**src/rtl/morse_pkg.sv**
```systemverilog
// Shared types and constants for the Morse symbol player: segment codes,
// packed Morse code descriptor and the playback FSM state encoding.
package morse_pkg;

  localparam logic [6:0] SEG_DOT   = 7'b1001000;
  localparam logic [6:0] SEG_DASH  = 7'b0000001;
  localparam logic [6:0] SEG_BLANK = 7'b1111111;
  localparam int MORSE_MAX_LEN = 5;

  // pat is MSB-first: element k lives in pat[4-k]; a 1 bit is a dash
  typedef struct packed {
    logic [2:0] len;
    logic [4:0] pat;
  } morse_code_t;

  typedef enum logic [1:0] {
    IDLE = 2'd0,
    ON   = 2'd1,
    GAP  = 2'd2,
    FIN  = 2'd3
  } morse_state_t;

  function automatic logic [6:0] seg_of(input logic dash);
    return dash ? SEG_DASH : SEG_DOT;
  endfunction

endpackage

```
**src/rtl/morse_code_rom.sv**
```systemverilog
// Combinational lookup from a hex symbol to its Morse length and pattern.
module morse_code_rom
  import morse_pkg::*;
(
  input  logic [3:0]  symbol,
  output morse_code_t code
);

  always_comb begin
    code = '{len: 3'd5, pat: 5'b11111};
    case (symbol)
      4'h0: code = '{len: 3'd5, pat: 5'b11111};
      4'h1: code = '{len: 3'd5, pat: 5'b01111};
      4'h2: code = '{len: 3'd5, pat: 5'b00111};
      4'h3: code = '{len: 3'd5, pat: 5'b00011};
      4'h4: code = '{len: 3'd5, pat: 5'b00001};
      4'h5: code = '{len: 3'd5, pat: 5'b00000};
      4'h6: code = '{len: 3'd5, pat: 5'b10000};
      4'h7: code = '{len: 3'd5, pat: 5'b11000};
      4'h8: code = '{len: 3'd5, pat: 5'b11100};
      4'h9: code = '{len: 3'd5, pat: 5'b11110};
      4'hA: code = '{len: 3'd2, pat: 5'b01000};
      4'hB: code = '{len: 3'd4, pat: 5'b10000};
      4'hC: code = '{len: 3'd4, pat: 5'b10100};
      4'hD: code = '{len: 3'd3, pat: 5'b10000};
      4'hE: code = '{len: 3'd1, pat: 5'b00000};
      4'hF: code = '{len: 3'd4, pat: 5'b00100};
      default: code = '{len: 3'd5, pat: 5'b11111};
    endcase
  end

endmodule

```
**src/rtl/morse_symbol_player.sv**
```systemverilog
// Morse symbol player: shows a symbol's pattern statically on seven-segment
// digits, or plays it as timed LED blinks while revealing digits one by one.
module morse_symbol_player
  import morse_pkg::*;
#(
  parameter int NUM_DIGITS  = 5,
  parameter int UNIT_CYCLES = 4
) (
  input  logic                    clk,
  input  logic                    rst,
  input  logic [3:0]              symbol,
  input  logic                    start,
  input  logic                    mode,
  input  logic                    clear,
  output logic [NUM_DIGITS*7-1:0] display,
  output logic                    led,
  output logic                    busy,
  output logic                    done,
  output morse_state_t            state_dbg
);

  localparam int CW = $clog2(3 * UNIT_CYCLES);
  localparam logic [CW-1:0] DOT_LAST  = CW'(UNIT_CYCLES - 1);
  localparam logic [CW-1:0] DASH_LAST = CW'(3 * UNIT_CYCLES - 1);
  localparam logic [NUM_DIGITS*7-1:0] ALL_BLANK = {NUM_DIGITS{SEG_BLANK}};

  morse_state_t            state_q, state_d;
  logic [CW-1:0]           cnt_q, cnt_d;
  logic [2:0]              idx_q, idx_d;
  morse_code_t             code_q, code_d, rom_code;
  logic [NUM_DIGITS*7-1:0] disp_q, disp_d, full_disp;
  logic                    led_q, busy_q, done_q, done_d;
  logic                    accept;
  logic [CW-1:0]           elem_last;

  morse_code_rom u_rom (
    .symbol (symbol),
    .code   (rom_code)
  );

  // Paint element k of code onto its right-aligned digit position.
  function automatic logic [NUM_DIGITS*7-1:0] reveal(
    input logic [NUM_DIGITS*7-1:0] base,
    input morse_code_t             code,
    input logic [2:0]              k
  );
    logic [2:0] bit_sel;
    int         pos;
    bit_sel = 3'd4 - k;
    pos     = NUM_DIGITS - int'(code.len) + int'(k);
    for (int i = 0; i < NUM_DIGITS; i++) begin
      if (i == pos) base[i*7 +: 7] = seg_of(code.pat[bit_sel]);
    end
    return base;
  endfunction

  always_comb begin
    full_disp = ALL_BLANK;
    for (int k = 0; k < MORSE_MAX_LEN; k++) begin
      if (k < int'(rom_code.len)) full_disp = reveal(full_disp, rom_code, 3'(k));
    end
  end

  // start is a request qualified by !busy: it is taken on any edge where the
  // FSM is IDLE or FIN (busy low), otherwise dropped without effect.
  assign accept    = start && ((state_q == IDLE) || (state_q == FIN));
  assign elem_last = code_q.pat[3'd4 - idx_q] ? DASH_LAST : DOT_LAST;

  always_comb begin
    state_d = state_q;
    cnt_d   = cnt_q;
    idx_d   = idx_q;
    code_d  = code_q;
    disp_d  = disp_q;
    done_d  = 1'b0;
    if (clear) begin
      state_d = IDLE;
      cnt_d   = '0;
      idx_d   = '0;
      disp_d  = ALL_BLANK;
    end else begin
      case (state_q)
        IDLE, FIN: begin
          state_d = IDLE;
          if (accept) begin
            code_d = rom_code;
            cnt_d  = '0;
            idx_d  = '0;
            if (mode) begin
              state_d = ON;
              disp_d  = reveal(ALL_BLANK, rom_code, 3'd0);
            end else begin
              disp_d = full_disp;
              done_d = 1'b1;
            end
          end
        end
        ON: begin
          if (cnt_q == elem_last) begin
            cnt_d = '0;
            if (idx_q == code_q.len - 3'd1) begin
              state_d = FIN;
              done_d  = 1'b1;
            end else begin
              state_d = GAP;
            end
          end else begin
            cnt_d = cnt_q + 1'b1;
          end
        end
        GAP: begin
          if (cnt_q == DOT_LAST) begin
            cnt_d   = '0;
            idx_d   = idx_q + 3'd1;
            state_d = ON;
            disp_d  = reveal(disp_q, code_q, idx_q + 3'd1);
          end else begin
            cnt_d = cnt_q + 1'b1;
          end
        end
        default: state_d = IDLE;
      endcase
    end
  end

  always_ff @(posedge clk) begin
    if (!rst) begin
      state_q <= IDLE;
      cnt_q   <= '0;
      idx_q   <= '0;
      code_q  <= '0;
      disp_q  <= ALL_BLANK;
      led_q   <= 1'b0;
      busy_q  <= 1'b0;
      done_q  <= 1'b0;
    end else begin
      state_q <= state_d;
      cnt_q   <= cnt_d;
      idx_q   <= idx_d;
      code_q  <= code_d;
      disp_q  <= disp_d;
      led_q   <= (state_d == ON);
      busy_q  <= (state_d == ON) || (state_d == GAP);
      done_q  <= done_d;
    end
  end

  assign display   = disp_q;
  assign led       = led_q;
  assign busy      = busy_q;
  assign done      = done_q;
  assign state_dbg = state_q;

endmodule

```
**config.mk**
```make
export PLATFORM = asap7
export DESIGN_NAME = morse_symbol_player
export DESIGN_NICKNAME = d
export VERILOG_FILES = /design/src/rtl/morse_pkg.sv /design/src/rtl/morse_code_rom.sv /design/src/rtl/morse_symbol_player.sv
export SDC_FILE = /design/constraint.sdc
export NUM_CORES = 1
export LEC_CHECK = 0
export ABC_AREA = 0
export BUFFER_PORTS_ARGS = -buffer_cell BUFx2_ASAP7_75t_R
export CORE_ASPECT_RATIO = 1.1
export CORE_MARGIN = 1.5
export CORE_UTILIZATION = 50
export CORNER = TC
export CTS_CLUSTER_DIAMETER = 25
export CTS_CLUSTER_SIZE = 30
export DETAILED_ROUTE_END_ITERATION = 7
export GPL_TIMING_DRIVEN = 0
export PLACE_DENSITY = 0.86
export SLEW_MARGIN = 20
export SYNTH_ARGS = -nofsm -noshare
export SYNTH_HDL_FRONTEND = slang
export SYNTH_SLANG_ARGS = --single-unit
```
**constraint.sdc**
```tcl
# times in ps, capacitances in fF
create_clock -name clk -period 380 [get_ports clk]
set_clock_uncertainty 10 [all_clocks]
set_input_delay 19 -clock clk [delete_from_list [all_inputs] [get_ports clk]]
set_output_delay 19 -clock clk [all_outputs]
set_load 1 [all_outputs]
```
==> results.toml, run 1 <==
[run_status]
status = "finished with violations"
violations_in_the_final_reports = "setup timing"

[routing]
detail_route.wirelength_um = 802
detail_route.iter0.violations = 64
drc = 0
drt-wirelength-per-cell_um = 1.72
via_count = 3095
drtAntennaViolNets = 0
routed_via_density = 6.66
detail_route.first_pass.iterations = 2

[place]
placedInstanceArea_um2 = 43.6
detailed_placer_s_ending_hpwl_um = 639
gp_congestion = 0.552
io_buffer_count = 46
placed_cells_incl_taps = 450
placement.setup.worst_slack_ps = -26.5

[worst_setup_path]
crit_type = "flop to flop"
critPathMaxFanout = 6
critical_path_required_ps = 412
worst_ep_arrival_ps = 418
critical_path.endpoint_type = "flop"
start_kind = "flop"

[yosys]
netlist_area_um2 = 38.3
synthesis.nets = 349
netlist.top_cell.by_area = "DFFHQNx1_ASAP7_75t_R"
ys.flop_type = "DFFHQNx1_ASAP7_75t_R"
synth-async-reset-ratio_pct = 0
yosysWarningCount = 1
synthCells = 338
synth_seq_area_share_pct = 26.6
netlist_cell_types = 37
synth_top_area_share_pct = 26.6
synth.area.top_cells = "DFFHQNx1_ASAP7_75t_R 27%, OR3x1_ASAP7_75t_R 5.9%, BUFx2_ASAP7_75t_R 5.9%, INVx1_ASAP7_75t_R 5.1%, AND2x2_ASAP7_75t_R 5.0%"
ys_seq_elements = 35
post_synthesis_average_cell_area_um2 = 0.113

[pwr]
finalPower_mw = 0.249
worst_ir_drop_vdd_uv = 1910
p_leak_nw = 42.9
cellPowerDensity_mw_per_mm2 = 5540

[timing]
worst-slew-pin-transition_ps = 84.8
layout_min_cycle_time_ps = 386
worst_hold_slack_ps = 6.23
min_period_over_period_pct = 102
setup-tns-final_ps = -12.0
report.final.setup_viol = 5
max_clock_freq_ghz = 2.59
final_critical_path_setup_slack_ps = -6.07
timing.final.hold_violations = 0
final_max_slew_viol_count = 0
slew_headroom_pct = 73.5
rsz0062_at_grt = "true"

[clocking]
clk_buf_depth = 2
numClockSinks = 35
insertion_delay_ps = 54
cts_buffers = 5
ctsResizeCount = 0
clockRootBuffer = "BUFx2_ASAP7_75t_R"
tritoncts = "built"
htree_levels = 2
clk_transition_reported_paths_ps = 34

[layout]
final-instance-count-excl-fill = 465
layout_cell_share_with_drive_strength_beyond_1_pct = 43.9
stdcell_area_um2 = 44.9
most_used_cells_in_the_layout_excluding_fill_and_tap_cells = "84 x BUFx2_ASAP7_75t_R, 45 x INVx1_ASAP7_75t_R, 35 x DFFHQNx1_ASAP7_75t_R"
finalCoreUtilization_pct = 60.6
layout_commonest_cell = "BUFx2_ASAP7_75t_R"
antenna-diode-count = 0
area_growth_syn_to_layout_pct = 17.3
fin_nets = 410

[die]
rows = 33
fp.dieH_um = 12.2
start_util_pct = 51.7
top_level_i_o_count = 49
die_w_um = 11.3
area_enclosed_by_the_die_boundary_um2 = 138
placeableCoreArea_um2 = 74.1

[global_route]
grt_pass1_wl_mm = 1.27
first_global_vias = 2767
grt_remaining_overflow = 0
grt_start_max_net_pins = 11
globalRouteTotalUtil_pct = 6.97

[hold_path]
hp-class = "primary input to flop"

[run]
timing.max_cap.violations = 0
[per-layer routing]
| layer | wire length, um | global-route usage, % | part of all wire [%] |
|---|---|---|---|
| M7 | 0 | 0 | 0 |
| M6 | 0 | 0 | 0 |
| M5 | 26 | 2.22 | 3.2 |
| M4 | 66 | 1.45 | 8.2 |
| M3 | 404 | 14.7 | 50 |
| M2 | 304 | 15.3 | 38 |
[power breakdown]
part | internal (mW) | total (mW) | switching (mW) | leakage (nW)
sequential | 0.113 | 0.117 | 0.00335 | 7.68
clock | 0.0291 | 0.0649 | 0.0357 | 0.784
combinational | 0.0348 | 0.0674 | 0.0326 | 34.4
total | 0.177 | 0.249 | 0.0717 | 42.9
[cell families after synthesis]
family / share of synthesized area (%)
buf+inv: 12.6
xor+xnor: 5.52
flops: 26.6
fa+ha+maj: 1.41
simple gates: 29.5
compound gates: 24.3
[synth_stat cells, types with 2 or more instances]
cell type / number
INVx1_ASAP7_75t_R: 45
DFFHQNx1_ASAP7_75t_R: 35
BUFx2_ASAP7_75t_R: 31
OR3x1_ASAP7_75t_R: 26
AND2x2_ASAP7_75t_R: 22
AND3x1_ASAP7_75t_R: 20
AO21x1_ASAP7_75t_R: 20
NOR2x1_ASAP7_75t_R: 19
OA21x2_ASAP7_75t_R: 17
NAND2x1_ASAP7_75t_R: 15
OA211x2_ASAP7_75t_R: 14
OAI21x1_ASAP7_75t_R: 11
OR4x1_ASAP7_75t_R: 8
AO221x1_ASAP7_75t_R: 7
XNOR2x2_ASAP7_75t_R: 6
XOR2x2_ASAP7_75t_R: 5
AND4x1_ASAP7_75t_R: 4
AOI21x1_ASAP7_75t_R: 4
OR2x2_ASAP7_75t_R: 4
BUFx6f_ASAP7_75t_R: 3
AND2x4_ASAP7_75t_R: 2
AOI211x1_ASAP7_75t_R: 2
FAx1_ASAP7_75t_R: 2
OA222x2_ASAP7_75t_R: 2
XNOR2x1_ASAP7_75t_R: 2
[layout make-up]
cell class / instances / area [um2]
Tap cell: 66 / 1.92
Sequential cell: 35 / 10.2
Fill cell: 422 / 29.2
Multi-Input combinational cell: 222 / 23.3
Timing Repair Buffer: 54 / 4.02
Inverter: 46 / 2.03
Clock buffer: 7 / 0.685
Buffer: 35 / 2.78
[worst paths after layout]
| path | from | to | slack (ps) | cells past startpoint |
|---|---|---|---|---|
| max reg2reg | idx_q[0]$_SDFFE_PP0P_ | display[7]$_SDFFE_PP1P_ | -6 | 10 |
| max | idx_q[0]$_SDFFE_PP0P_ | display[7]$_SDFFE_PP1P_ | -6 | 10 |
| min | rst | state_dbg[1]$_SDFF_PN0_ | 6 | 4 |
| min reg2reg | display[31]$_SDFFE_PP1P_ | display[31]$_SDFFE_PP1P_ | 58 | 2 |
[critical path: stages, from the launching register on]
cell,delay [ps]
DFFHQNx1_ASAP7_75t_R,62
BUFx6f_ASAP7_75t_R,26
XOR2x2_ASAP7_75t_R,36
FAx1_ASAP7_75t_R,23
FAx1_ASAP7_75t_R,65
INVx1_ASAP7_75t_R,23
AND3x1_ASAP7_75t_R,30
AND3x1_ASAP7_75t_R,25
OA21x2_ASAP7_75t_R,30
AND3x1_ASAP7_75t_R,27
OR3x1_ASAP7_75t_R,16
[timing repair]
item / CTS / global route
pin swaps: 0 / 1
setup buffers: 4 / 2
endpoints found under the setup margin: 14 / 8
gates cloned: 0 / 0
endpoints found under the hold margin: 5 / 0
hold buffers: 2 / 0
[sequential cells by signal (all words and copies together) (netlist names)]
| name | count |
|---|---|
| busy | 1 |
| cnt_q | 4 |
| code_q | 8 |
| display | 15 |
| done | 1 |
| idx_q | 3 |
| led | 1 |
| state_dbg | 2 |
No activity file was read; power rests on OpenSTA's default activity.
==> run 2, diff against run 1 <==
==> constraint.sdc (replaced) <==
# times in ps, capacitances in fF
create_clock -name clk -period 335 [get_ports clk]
set_clock_uncertainty 10 [all_clocks]
set_input_delay 16.75 -clock clk [delete_from_list [all_inputs] [get_ports clk]]
set_output_delay 16.75 -clock clk [all_outputs]
set_load 1 [all_outputs]
==> results.toml, run 2 (synthesis gave the netlist of run 1 again) <==
[layout]
layout_commonest_cell = "BUFx2_ASAP7_75t_R"
most_used_cells_in_the_layout_excluding_fill_and_tap_cells = "84 x BUFx2_ASAP7_75t_R, 41 x INVx1_ASAP7_75t_R, 35 x DFFHQNx1_ASAP7_75t_R"
fill_cells = 399
stdcell_area_um2 = 45.4
finalCoreUtilization_pct = 61.3
layout_cell_share_with_drive_strength_beyond_1_pct = 45.4
antenna-diode-count = 0
area_growth_syn_to_layout_pct = 18.5
fin_nets = 414
largest_register_ff_count = 15

[timing]
rsz0062_at_grt = "true"
layout_min_cycle_time_ps = 386
timing.final.hold_violations = 0
final_max_slew_viol_count = 0
max_clock_freq_ghz = 2.59
slew_headroom_pct = 74.2
final_critical_path_setup_slack_ps = -51.4
worst-slew-pin-transition_ps = 82.7
report.final.setup_viol = 15
min_period_over_period_pct = 115
worst_hold_slack_ps = 3.66

[clocking]
numClockSinks = 35
clockRootBuffer = "BUFx2_ASAP7_75t_R"
clk_transition_reported_paths_ps = 34
htree_levels = 2
insertion_delay_ps = 53
clk_buf_depth = 2
cts_buffers = 5
tritoncts = "built"

[place]
placedInstanceArea_um2 = 43.6
gp_congestion = 0.550
detailed_placer_s_ending_hpwl_um = 626
io_buffer_count = 46

[worst_setup_path]
start_kind = "flop"
critical_path.endpoint_type = "flop"
worst_path_largest_cell_delay_ps = 62
critical_path.most_common_cell = "AND3x1_ASAP7_75t_R"
slowest_cell_on_the_critical_path = "DFFHQNx1_ASAP7_75t_R"
critPathMaxFanout = 6
cells_along_the_critical_path = "BUFx6f, NOR2x1, XNOR2x2, FAx1, INVx1, AND3x1, AND3x1, OA21x2, AND3x1, OR3x1"
worst_ep_arrival_ps = 417
critical_path_required_ps = 366
crit_type = "flop to flop"

[die]
start_util_pct = 51.7
area_enclosed_by_the_die_boundary_um2 = 138
rows = 33
fp.dieH_um = 12.2
die_w_um = 11.3
placeableCoreArea_um2 = 74.1
top_level_i_o_count = 49

[global_route]
grt_remaining_overflow = 0
globalRouteTotalUtil_pct = 6.93
grt_pass1_wl_mm = 1.27
grt_start_max_net_pins = 11
first_global_vias = 2855

[pwr]
worst_ir_drop_vdd_uv = 1970
p_leak_nw = 43.8
cellPowerDensity_mw_per_mm2 = 6250

[routing]
drtAntennaViolNets = 0
drt-wirelength-per-cell_um = 1.66
drc = 0
detail_route.first_pass.iterations = 3
routed_via_density = 6.51
detail_route.iter0.violations = 116
detail_route.wirelength_um = 777
via_count = 3051

[run_status]
violations_in_the_final_reports = "setup timing"
status = "finished with violations"

[hold_path]
hp-class = "primary input to flop"

[run]
timing.max_cap.violations = 0
[run 2: cell count changes in the layout (fill, tap and decap cells not counted)]
cell | previous run | this run
INVx1_ASAP7_75t_R | 45 | 41
BUFx3_ASAP7_75t_R | 7 | 10
BUFx6f_ASAP7_75t_R | 3 | 4
INVx2_ASAP7_75t_R | 1 | 5
[run 2: area by class of cell]
cell class	count	area [um2]	area share, %
multi-input combinational	222	23.3	51.3
sequential	35	10.2	22.5
timing repair buffer	58	4.43	9.76
buffer	35	2.78	6.13
inverter	46	2.08	4.59
tap	66	1.92	4.24
clock buffer	7	0.685	1.51
[run 2: report_power, final]
part | switching, mW | total (mW) | internal, mW
logic | 0.0370 | 0.0772 | 0.0402
registers | 0.00382 | 0.132 | 0.128
clock network | 0.0411 | 0.0742 | 0.0331
[run 2: critical path, delay by kind of cell (launching register included)]
| family | cells | cell delay [ps] |
|---|---|---|
| DFF | 1 | 62 |
| adders and majority gates | 1 | 61 |
| AOI/OAI and AO/OA | 1 | 30 |
| buffers and inverters | 2 | 49 |
| and+or+nand+nor | 5 | 120 |
| xor gates and xnor gates | 1 | 43 |
[run 2: metal layers]
metal  global-route usage [%]  wire length, um  part of all wire [%]
M3                       14.7              389                    50
M5                       2.05               26                   3.3
M4                       1.72               78                    10
M2                       15.0              283                    36
M7                          0                0                     0
M6                          0                0                     0
[run 2: per-stage QoR]
stage	instances	setup slack [ps]	TNS [ps]	total power, mW
finish	469	-51.4	-555	0.284
CTS	466	-45.9	-483	0.282
detailed placement	450	-69.2	-945	0.212
global placement	450	-63.9	-855	0.211
global route	469	-64.9	-757	0.291
floorplan	338	-48.6	-569	0.197
[run 2: worst paths after layout]
| path | start | cells past startpoint | endpoint | slack, ps |
|---|---|---|---|---|
| hold reg to reg | code_q[1]$_SDFFE_PN0P_ | 2 | code_q[1]$_SDFFE_PN0P_ | 58 |
| hold / removal | rst | 4 | state_dbg[1]$_SDFF_PN0_ | 4 |
| setup reg to reg | idx_q[0]$_SDFFE_PP0P_ | 10 | display[7]$_SDFFE_PP1P_ | -51 |
| setup / recovery | idx_q[0]$_SDFFE_PP0P_ | 10 | display[7]$_SDFFE_PP1P_ | -51 |
[run 2: timing repair]
action                                  in CTS  in global routing
cloned                                       0                  0
endpoints found under the setup margin      19                 18
pin swaps                                    5                  3
setup buffers                                7                  3
gates resized for setup                      1                  2
hold buffers                                 2                  0
hold endpoints to repair                     5                  0
